**src/rtl/simon_game_ctrl.sv**
```systemverilog
// Simon game sequencer: grows a pseudo-random colour sequence in an external memory,
// plays it back on the display outputs and checks the player's presses against it.
module simon_game_ctrl #(
  parameter int         DATA_WIDTH  = 2,
  parameter int         DEPTH       = 16,
  parameter int         SHOW_CYCLES = 4,
  parameter int         GAP_CYCLES  = 2,
  parameter logic [7:0] LFSR_SEED   = 8'hA5,
  localparam int        AW          = (DEPTH > 1) ? $clog2(DEPTH) : 1,
  localparam int        LW          = $clog2(DEPTH + 1)
) (
  input  logic                  CLK,
  input  logic                  RST,
  input  logic                  START,
  input  logic                  BTN_VALID,
  input  logic [DATA_WIDTH-1:0] BTN_DATA,
  output logic                  MEM_WE,
  output logic [AW-1:0]         MEM_ADDR,
  output logic [DATA_WIDTH-1:0] MEM_WDATA,
  input  logic [DATA_WIDTH-1:0] MEM_RDATA,
  output logic                  SHOW_VALID,
  output logic [DATA_WIDTH-1:0] SHOW_DATA,
  output logic [LW-1:0]         LEVEL,
  output logic                  BUSY,
  output logic                  WIN,
  output logic                  LOSE
);

  localparam int CMAX = (SHOW_CYCLES > GAP_CYCLES) ? SHOW_CYCLES : GAP_CYCLES;
  localparam int CW   = $clog2(CMAX + 2);

  typedef enum logic [3:0] {
    S_IDLE, S_APPEND, S_PLAY_RD, S_PLAY_ON, S_PLAY_GAP,
    S_WAIT_IN, S_CHECK, S_WIN, S_LOSE
  } state_t;

  state_t                state;
  logic [7:0]            lfsr;
  logic [AW-1:0]         idx;
  logic [CW-1:0]         cnt;
  logic [DATA_WIDTH-1:0] btn_lat;
  logic [LW-1:0]         idx_inc;
  logic [DATA_WIDTH-1:0] colour;

  function automatic logic [7:0] lfsr_next(input logic [7:0] s);
    return {s[6:0], s[7] ^ s[5] ^ s[4] ^ s[3]};
  endfunction

  assign idx_inc = LW'(idx) + LW'(1);
  assign colour  = lfsr[DATA_WIDTH-1:0];

  always_ff @(posedge CLK or posedge RST) begin
    if (RST) begin
      state      <= S_IDLE;
      lfsr       <= LFSR_SEED;
      idx        <= '0;
      cnt        <= '0;
      btn_lat    <= '0;
      MEM_WE     <= 1'b0;
      MEM_ADDR   <= '0;
      MEM_WDATA  <= '0;
      SHOW_VALID <= 1'b0;
      SHOW_DATA  <= '0;
      LEVEL      <= '0;
      BUSY       <= 1'b0;
      WIN        <= 1'b0;
      LOSE       <= 1'b0;
    end else begin
      lfsr     <= lfsr_next(lfsr);
      // Write strobe and address are single-cycle unless a state re-asserts them
      MEM_WE   <= 1'b0;
      MEM_ADDR <= '0;
      case (state)
        S_IDLE, S_WIN, S_LOSE: begin
          if (START) begin
            state     <= S_APPEND;
            LEVEL     <= '0;
            WIN       <= 1'b0;
            LOSE      <= 1'b0;
            BUSY      <= 1'b1;
            MEM_WE    <= 1'b1;
            MEM_WDATA <= colour;
          end
        end
        S_APPEND: begin
          LEVEL <= LEVEL + LW'(1);
          idx   <= '0;
          cnt   <= '0;
          state <= S_PLAY_RD;
        end
        S_PLAY_RD: begin
          if (cnt == CW'(1)) begin
            SHOW_DATA  <= MEM_RDATA;
            SHOW_VALID <= 1'b1;
            cnt        <= '0;
            state      <= S_PLAY_ON;
          end else begin
            cnt      <= cnt + CW'(1);
            MEM_ADDR <= idx;
          end
        end
        S_PLAY_ON: begin
          if (cnt == CW'(SHOW_CYCLES - 1)) begin
            SHOW_VALID <= 1'b0;
            cnt        <= '0;
            state      <= S_PLAY_GAP;
          end else begin
            cnt <= cnt + CW'(1);
          end
        end
        S_PLAY_GAP: begin
          if (cnt == CW'(GAP_CYCLES - 1)) begin
            cnt <= '0;
            if (idx_inc == LEVEL) begin
              idx   <= '0;
              state <= S_WAIT_IN;
            end else begin
              idx      <= idx + AW'(1);
              MEM_ADDR <= idx + AW'(1);
              state    <= S_PLAY_RD;
            end
          end else begin
            cnt <= cnt + CW'(1);
          end
        end
        S_WAIT_IN: begin
          if (BTN_VALID) begin
            btn_lat  <= BTN_DATA;
            MEM_ADDR <= idx;
            cnt      <= '0;
            state    <= S_CHECK;
          end
        end
        S_CHECK: begin
          // First cycle presents the address, second sees the read data
          if (cnt == '0) begin
            cnt      <= CW'(1);
            MEM_ADDR <= idx;
          end else begin
            cnt <= '0;
            if (btn_lat != MEM_RDATA) begin
              LOSE  <= 1'b1;
              BUSY  <= 1'b0;
              state <= S_LOSE;
            end else if (idx_inc < LEVEL) begin
              idx   <= idx + AW'(1);
              state <= S_WAIT_IN;
            end else if (LEVEL == LW'(DEPTH)) begin
              WIN   <= 1'b1;
              BUSY  <= 1'b0;
              state <= S_WIN;
            end else begin
              MEM_WE    <= 1'b1;
              MEM_ADDR  <= LEVEL[AW-1:0];
              MEM_WDATA <= colour;
              state     <= S_APPEND;
            end
          end
        end
        default: state <= S_IDLE;
      endcase
    end
  end

endmodule

```
**config.mk**
```make
export PLATFORM = ihp-sg13g2
export DESIGN_NAME = simon_game_ctrl
export DESIGN_NICKNAME = d
export VERILOG_FILES = /design/src/rtl/simon_game_ctrl.sv
export SDC_FILE = /design/constraint.sdc
export NUM_CORES = 1
export LEC_CHECK = 0
export ABC_CLOCK_PERIOD_IN_PS = 2200
export BUFFER_PORTS_ARGS = -buffer_cell sg13g2_buf_2
export CORE_MARGIN = 25
export CORE_UTILIZATION = 59
export DETAILED_ROUTE_END_ITERATION = 7
export PLACE_DENSITY = 0.86
export SLEW_MARGIN = 30
export SYNTH_ARGS = -nofsm -noshare
export SYNTH_HDL_FRONTEND = slang
export SYNTH_SLANG_ARGS = --single-unit
```
**constraint.sdc**
```tcl
create_clock -name CLK -period 2.2 [get_ports CLK]
set_input_delay 0.22 -clock CLK [delete_from_list [all_inputs] [get_ports CLK]]
set_output_delay 0.22 -clock CLK [all_outputs]
set_load 0.01 [all_outputs]
```
======== Word-level counts from Yosys, hierarchy flattened ========
Index checks and enable logic that the tools add are counted.
operators by class
  muxes and demuxes ....................... 62
  add/subtract/negate cells ............... 4
  magnitude comparators ................... 1
  bitwise gates (word level) .............. 3
  $mul .................................... 0
  divide/modulo/power cells ............... 0
  eq/ne operators ......................... 27
  shifts and indexed selects .............. 0
  reductions and logical operators ........ 20
operators with widths
  cell                                                              count
  4-bit 2-to-1 mux                                                  19
  4-bit case mux with 7 select lines                                1
  2-bit != test (second input constant)                             12
  1-bit 2-to-1 mux                                                  20
  3-bit 2-to-1 mux                                                  6
  6-bit AND reduction                                               3
  4-bit by 3-bit == test with 1-bit output (second input constant)  4
  4-bit case mux with 4 select lines                                1
  3-bit case mux with 5 select lines                                1
  4-bit case mux with 3 select lines                                1
  2-bit 2-to-1 mux                                                  5
  1-bit case mux with 2 select lines                                5
  5-bit case mux with 2 select lines                                1
  5-bit AND reduction                                               2
  4-bit by 2-bit == test with 1-bit output (second input constant)  2
  2-bit AND reduction                                               4
  3-bit != test (second input constant)                             2
  2-bit nonzero test                                                3
  4-bit by 1-bit adder with 5-bit output (second input constant)    1
  5-bit by 1-bit adder with 5-bit output (second input constant)    1
  5-bit == test                                                     1
  5-bit == test (second input constant)                             1
  5-bit < comparator                                                1
  5-bit 2-to-1 mux                                                  1
  other kinds (17)                                                  19
word-level totals
  bits in registers ....................... 39
  bits in latches ......................... 0
  ROM bits ................................ 0
  memory bits (writable) .................. 0
  word-level logic and storage cells ...... 131
  memories kept ........................... 0

======== Logic depth before layout (Yosys ltp) ========
Gate-level depths: netlist (run 1).
  word-level depth ........................ 6
  depth in mapped cells ................... 9
  mapped depth without buffers ............ 7

======== Worst setup path before layout (run 1) ========
Ideal clock, no wire load.
  path kind ............................... register to register
  start point ............................. reg idx[1]
  end point ............................... reg MEM_WDATA[0]
  stages on the path, launching flop included .. 10
  data required time ...................... 2.078 ns
  setup time .............................. 0.122 ns
  path slack .............................. 0.700 ns
  buffers on the path ..................... 2
  arrival ................................. 1.378 ns
  cells stage by stage .................... dfrbpq_1 > buf_16 > and2_1 > buf_4 > mux2_1 > or3_1 > a22oi_1 > nor3_1 > o21ai_1 > mux2_1
between the ends
  cells in the longest elaborated chain, start to end .. 4
ends and longest elaborated chain
  what                                    line  text
  start: declaration                      39    logic [AW-1:0] idx;
  start signal: assignment                118   idx <= idx + AW'(1);
  start signal: assignment                146   idx <= idx + AW'(1);
  4-bit by 1-bit adder with 5-bit output  49    assign idx_inc = LW'(idx) + LW'(1);
  5-bit < comparator                      145   end else if (idx_inc < LEVEL) begin
  2-bit != test (no source line)          --
  6-bit AND reduction (no source line)    --
  end signal: assignment                  82    MEM_WDATA <= colour;
  end signal: assignment                  155   MEM_WDATA <= colour;
  end: declaration                        19    output logic [DATA_WIDTH-1:0] MEM_WDATA,
Every way passes these cells.
A chain may end at the register's enable or synchronous reset.

======== Worst setup path in the final report (run 1) ========
  start point ............................. reg idx[0]
  end point ............................... reg MEM_WDATA[0]
The elaborated chain is that of the path after synthesis.

==> results.sh, run 1 <==
export IMPL_grt_pass1_wl_microns=11740
export IMPL_yosysTopAreaCellShare_pct=44.91
export IMPL_gp_congestion=0.4903
export IMPL_metal4WireLength_microns=279
export IMPL_drt_iter0_markers=153
export IMPL_crit_required_ps=2310
export IMPL_max_vdd_ir_drop_mv=3.329
export IMPL_yosys_top_cells_area="dfrbpq_1 45%, o21ai_1 6.6%, mux2_1 5.5%, nor2_1 4.4%, nand2_1 4.3%"
export IMPL_synth_ff_type="dfrbpq_1"
export IMPL_post_cts_setup_buffers=0
export IMPL_ys_seq_area_share_pct=44.91
export IMPL_finClkSkew_ps=4.306
export IMPL_worst_pin_slew_ps=389.1
export IMPL_nWellTaps=0
export IMPL_grt_overflow_total=0
export IMPL_arrival_ps=1860
export IMPL_cts_resized=0
export IMPL_area_delta_synth_final_pct=8.316
export IMPL_outcome="finished clean"
export IMPL_dieArea_sq_um=18200
export IMPL_setup_tns_ps=0
export IMPL_hold_ws_ps=188.5
export IMPL_finalNetCount=331
export IMPL_synthesis_area_sq_um=4255
export IMPL_cts_tree="done"
export IMPL_drv_fanout=0
export IMPL_start_util_pct=60.56
export IMPL_grt_total_usage_pct=5.740
export IMPL_wl_per_cell_microns=22.91
export IMPL_stdcell_count=322
export IMPL_rsz0062_at_grt="false"
export IMPL_min_path_type="in2reg"
export IMPL_max_cap_violations=0
export IMPL_cts_num_sinks=39
export IMPL_yosysWarnings=1
export IMPL_fmax_mhz=570.5
export IMPL_hpwl_microns=5858
export IMPL_numCtsBuffers=9
export IMPL_via_count=2024
export IMPL_yosysMostFrequentCell="dfrbpq_1"
export IMPL_ant_nets=0
export IMPL_synth_distinct_cells=29
export IMPL_synth_top_area_cell="dfrbpq_1"
export IMPL_syn_inst=281
export IMPL_antenna_found_initial=0
export IMPL_synth_seq_cells=39
export IMPL_relSlewSlack_pct=84.48
export IMPL_end_kind="flip-flop"
export IMPL_period_share_pct=79.67
export IMPL_final_area_sq_um=4609
export IMPL_drive_above_1_share_pct=10.87
export IMPL_cp_max_fo=6
export IMPL_power_density_nw_per_um2=567.6
export IMPL_syn_nets=289
export IMPL_metal3WireLength_microns=3100
export IMPL_root_buffer="buf_4"
export IMPL_synth_avg_cell_area_sq_um=15.14
export IMPL_place_area_sq_um=4473
export IMPL_leakage_nw=178.1
export IMPL_htreeDepth=3
export IMPL_clock_latency_ps=230
export IMPL_period_needed_ps=1753
export IMPL_placement_io_buffers=25
export IMPL_core_sq_um=7025
export IMPL_synthTopCellsByCount="39 x dfrbpq_1, 31 x o21ai_1, 26 x nor2_1"
export IMPL_die_x_microns=134.9
export IMPL_setup_violations=0
export IMPL_grt_pass1_vias=1932
export IMPL_path_clk_slew_ps=40
export IMPL_finalHoldViolations=0
export IMPL_p_total_mw=2.616
export IMPL_wl_microns=7376
export IMPL_dr_pass1_iters=4
export IMPL_row_count=22
export IMPL_cts_buffer_depth=2
export IMPL_wl_metal2_microns=3996
export IMPL_criticalPathCategory="reg2reg"
export IMPL_place_inst=312
export IMPL_n_antenna_cell=0
export IMPL_via_per_inst=6.286
export IMPL_drc=0
export IMPL_top_layer="Metal4"
export IMPL_die_h_microns=134.9
export IMPL_crit_path_start_kind="flip-flop"
export IMPL_drv_slew=0
export IMPL_grt_max_degree=9
export IMPL_hold_buffers=0
export IMPL_io_pins=26
[state kept, by name, indices dropped and copies added, names as in the netlist, 2 cells and up]
signal     cells
lfsr           8
LEVEL          5
MEM_ADDR       4
idx            4
state          4
cnt            3
MEM_WDATA      2
SHOW_DATA      2
btn_lat        2
[routing by layer]
layer	GRT usage, %	vias to the layer above
Metal5	0	-
Metal4	0.1549	0
Metal3	8.391	71
Metal2	15.26	883
Metal1	-	1070
[placed cells by master, fill, tap and decap left out, drive strengths merged]
cell type	Yosys	final
xnor2	7	7
a21oi	15	15
nor4	7	7
a22oi	8	8
o21ai	31	31
and3	4	4
and4	1	1
nand2b	12	12
or2	3	3
mux2	13	13
a21o	7	7
or3	2	2
nor3	8	8
dfrbpq	39	39
nand3	7	7
nand4	1	1
nand2	25	25
a221oi	4	4
nor2	26	26
xor2	6	6
nand3b	1	1
and2	8	8
buf	17	57
inv	22	23
nor2b	7	7
[power breakdown]
part | switching [mW] | internal, mW
logic | 0.576 | 0.444
registers | 0.0977 | 1.20
clock network | 0.151 | 0.151
total | 0.824 | 1.79
[cell families (layout without fill, tap and decap cells)]
| group | count (synthesis) | after routing | synth area share [%] |
|---|---|---|---|
| AO/OA/AOI/OAI | 65 | 65 | 15.30 |
| multiplexers | 13 | 13 | 5.544 |
| XOR/XNOR | 13 | 13 | 4.435 |
| buffers and inverters | 39 | 80 | 6.951 |
| AND/OR/NAND/NOR | 112 | 112 | 22.86 |
| flip-flops | 39 | 39 | 44.91 |
[through the flow]
stage          util (%)  setup WS (ps)
6_report          65.60          447.2
2_1_floorplan         -          699.9
5_1_grt           65.60          320.0
3_3_place_gp      63.66          564.9
4_1_cts           65.60          468.5
3_5_place_dp      63.66          492.0
[worst max-delay path, stage by stage, from the launching register on]
cell,delay (ps)
dfrbpq_1,240
buf_1,160
and2_1,170
mux2_1,200
or3_1,180
a22oi_1,220
nor3_1,90
o21ai_1,180
mux2_1,200
[final cells by class]
class,count,area (sq um)
clock buffers,9,130.6
clock inverters,1,5.443
fillers,343,2417
inverters,22,119.8
multi-input cells,203,2048
flip-flops and latches,39,1911
repair buffers,48,393.7
[path summary, 6_finish.rpt]
check | end | slack (ps) | cells after the start | start
max in group asynchronous | SHOW_DATA[0] | 1350 | 4 | RST
worst max-delay path | MEM_WDATA[0] | 450 | 8 | idx[0]
worst min register to register | lfsr[4] | 230 | 0 | lfsr[3]
min in group asynchronous | lfsr[4] | 320 | 2 | RST
worst max register to register | MEM_WDATA[0] | 450 | 8 | idx[0]
worst min-delay path | btn_lat[0] | 190 | 2 | BTN_DATA[0]
Note: power is estimated with default switching activity, not from simulation.
==> run 2, diff against run 1 <==
ABC_AREA = 1   (was default)
ABC_CLOCK_PERIOD_IN_PS = 1800   (was 2200)
CORE_UTILIZATION = 58   (was 59)
PLACE_DENSITY = 0.85   (was 0.86)
clock period = 1.8 ns   (was 2.2 ns; I/O delays follow)
==> run 2 against run 1 <==
Non-clock buffer count fell by 12. First-iteration DRC count is 28% lower. Sequential share of layout area rose by 3.3 points. Fmax is 18% higher. Worst hold slack worse by 36 ps. Worst setup slack worse by 130 ps. Largest power group unchanged.
==> results.sh, run 2 <==
export IMPL_clock_latency_ps=220
export IMPL_intPower_mw=2.124
export IMPL_root_buffer="buf_4"
export IMPL_r2r_start="idx[0]"
export IMPL_dr_pass1_iters=4
export IMPL_path_clk_slew_ps=40
export IMPL_ant_nets=0
export IMPL_core_sq_um=6439
export IMPL_place_area_sq_um=4131
export IMPL_antenna_found_initial=0
export IMPL_pwr_share_clk_pct=11.5
export IMPL_yosys_top_cells_area="dfrbpq_1 49%, nand2_1 9.5%, inv_1 5.8%, nor2_1 5.2%, nand3_1 4.9%"
export IMPL_fmax_mhz=672.2
export IMPL_finClkSkew_ps=7.379
export IMPL_power_switching_mw=1.070
export IMPL_most_common_layout_cells="51 x nand2_1, 42 x inv_1, 39 x dfrbpq_1, 28 x nor2_1, 25 x buf_2"
export IMPL_end_kind="flip-flop"
export IMPL_grt_total_usage_pct=5.546
export IMPL_max_vdd_ir_drop_mv=8.548
export IMPL_wl_metal2_microns=3697
export IMPL_leakage_nw=152.6
export IMPL_via_per_inst=6.000
export IMPL_synth_top_area_cell="dfrbpq_1"
export IMPL_wl_per_cell_microns=21.54
export IMPL_worstSetupEndpoint="MEM_WDATA[0]"
export IMPL_metal3WireLength_microns=2744
export IMPL_wl_microns=6720
export IMPL_finalHoldViolations=0
export IMPL_syn_inst=268
export IMPL_synth_ff_type="dfrbpq_1"
export IMPL_nWellTaps=0
export IMPL_synth_avg_cell_area_sq_um=14.47
export IMPL_final_area_sq_um=4267
export IMPL_reg2reg_to="MEM_WDATA[0]"
export IMPL_worst_pin_slew_ps=348.5
export IMPL_drv_fanout=0
export IMPL_hpwl_microns=5516
export IMPL_reg2reg_slack_ps=310
export IMPL_whs_path_depth=2
export IMPL_fillers=353
export IMPL_drv_slew=0
export IMPL_yosysWarnings=1
export IMPL_yosysMostFrequentCell="nand2_1"
export IMPL_cts_resized=0
export IMPL_row_count=21
export IMPL_period_share_pct=82.64
export IMPL_numCtsBuffers=9
export IMPL_reg2reg_depth=11
export IMPL_crit_path_top_delay_cell="dfrbpq_1"
export IMPL_start_util_pct=60.24
export IMPL_die_x_microns=131.8
export IMPL_power_density_nw_per_um2=748.5
export IMPL_final_core_util_pct=66.27
export IMPL_crit_required_ps=1910
export IMPL_setup_tns_ps=0
export IMPL_cts_tree="done"
export IMPL_htreeDepth=3
export IMPL_syn_nets=276
export IMPL_largest_register="lfsr"
export IMPL_placement_io_buffers=25
export IMPL_crit_path_frequent_cell="nand2_1"
export IMPL_cts_num_sinks=39
export IMPL_yosysTopAreaCellShare_pct=49.25
export IMPL_metal4WireLength_microns=278
export IMPL_n_antenna_cell=0
export IMPL_post_cts_setup_buffers=0
export IMPL_synthTopCellsByCount="51 x nand2_1, 41 x inv_1, 39 x dfrbpq_1"
export IMPL_finalNetCount=321
export IMPL_io_pins=26
export IMPL_min_path_type="in2reg"
export IMPL_top_layer="Metal4"
export IMPL_relSlewSlack_pct=86.10
export IMPL_largest_reg_flops=8
export IMPL_cts_buffer_depth=2
export IMPL_crit_chain="buf_1, nand2_2, nand2_1, nand2_1, nand2_1, nor2b_2, nand3_1, nand3_1, nand3_1, nand2_1, nand2_1"
export IMPL_grt_pass1_wl_microns=10850
export IMPL_synth_seq_cells=39
export IMPL_period_needed_ps=1488
export IMPL_arrival_ps=1590
export IMPL_dieArea_sq_um=17370
export IMPL_drive_above_1_share_pct=15.71
export IMPL_place_inst=302
export IMPL_pwr_share_comb_pct=37.6
export IMPL_drt_iter0_markers=110
export IMPL_grt_pass1_vias=1870
export IMPL_stdcell_count=312
export IMPL_switching_share_pct=33.48
export IMPL_rsz0062_at_grt="false"
export IMPL_gp_congestion=0.4923
export IMPL_final_common_cell="nand2_1"
export IMPL_grt_max_degree=9
export IMPL_die_h_microns=131.8
export IMPL_p_seq_share_pct=50.9
export IMPL_max_stage_delay_ps=240
export IMPL_outcome="finished clean"
export IMPL_ys_seq_area_share_pct=49.25
export IMPL_max_cap_violations=0
export IMPL_crit_path_start_kind="flip-flop"
export IMPL_synthesis_area_sq_um=3879
export IMPL_drc=0
export IMPL_hold_buffers=0
export IMPL_area_delta_synth_final_pct=10.01
export IMPL_setup_violations=0
export IMPL_criticalPathCategory="reg2reg"
export IMPL_grt_overflow_total=0
export IMPL_via_count=1872
export IMPL_startpoint="idx[0]"
export IMPL_largestRegisters="lfsr (8), LEVEL (5)"
export IMPL_cp_max_fo=6
export IMPL_synth_distinct_cells=28
==> run 2: through the flow <==
step / hold WS [ps] / power (mW) / setup slack (ps)
final: 152.1 / 3.194 / 312.5
after floorplan: 202.3 / 2.532 / 594.3
after detailed placement: 210.3 / 2.835 / 345.2
after global routing: 122.6 / 3.424 / 139.9
after global placement: 210.7 / 2.801 / 401.0
after CTS: 139.5 / 3.204 / 333.0
==> run 2: cells by family after synthesis <==
group	synth area share, %
buf+inv	7.344
compound gates	9.348
xor+xnor	2.245
flops	49.25
simple gates	29.94
mux	1.871
==> run 2: worst min path at each step <==
stage	from	endpoint	slack, ps
2_1_floorplan	lfsr[3]	lfsr[4]	200
3_3_place_gp	lfsr[3]	lfsr[4]	210
3_5_place_dp	lfsr[3]	lfsr[4]	210
4_1_cts	BTN_DATA[1]	btn_lat[1]	140
5_1_grt	BTN_DATA[1]	btn_lat[1]	120
6_report	BTN_DATA[1]	btn_lat[1]	150
==> run 2: cell type report <==
class	instances	area, sq um	share of cell area (%)
sequential	39	1911	44.77
multi-input combinational	185	1684	39.46
timing repair buffer	36	306.6	7.185
inverter	42	230.4	5.400
clock buffer	9	130.6	3.061
clock inverter	1	5.443	0.1276
==> run 2: metal layers <==
| metal | track usage, % | up-vias |
|---|---|---|
| Metal4 | 0 | 0 |
| Metal2 | 14.86 | 817 |
| Metal1 | - | 990 |
| Metal5 | 0 | - |
| Metal3 | 8.110 | 65 |
==> run 2: power groups by stage <==
stage          clock network [mW]  logic, mW  registers, mW
2_1_floorplan                   0      0.904           1.63
3_3_place_gp                    0       1.17           1.63
3_5_place_dp                    0       1.19           1.64
4_1_cts                     0.380       1.20           1.63
5_1_grt                     0.408       1.37           1.65
6_report                    0.368       1.20           1.63
==> run 2: critical path, delay by kind of cell (launching register included) <==
kind,cells,cell delay (ps)
buffers and inverters,1,150
DFF,1,240
and+or+nand+nor,10,1000
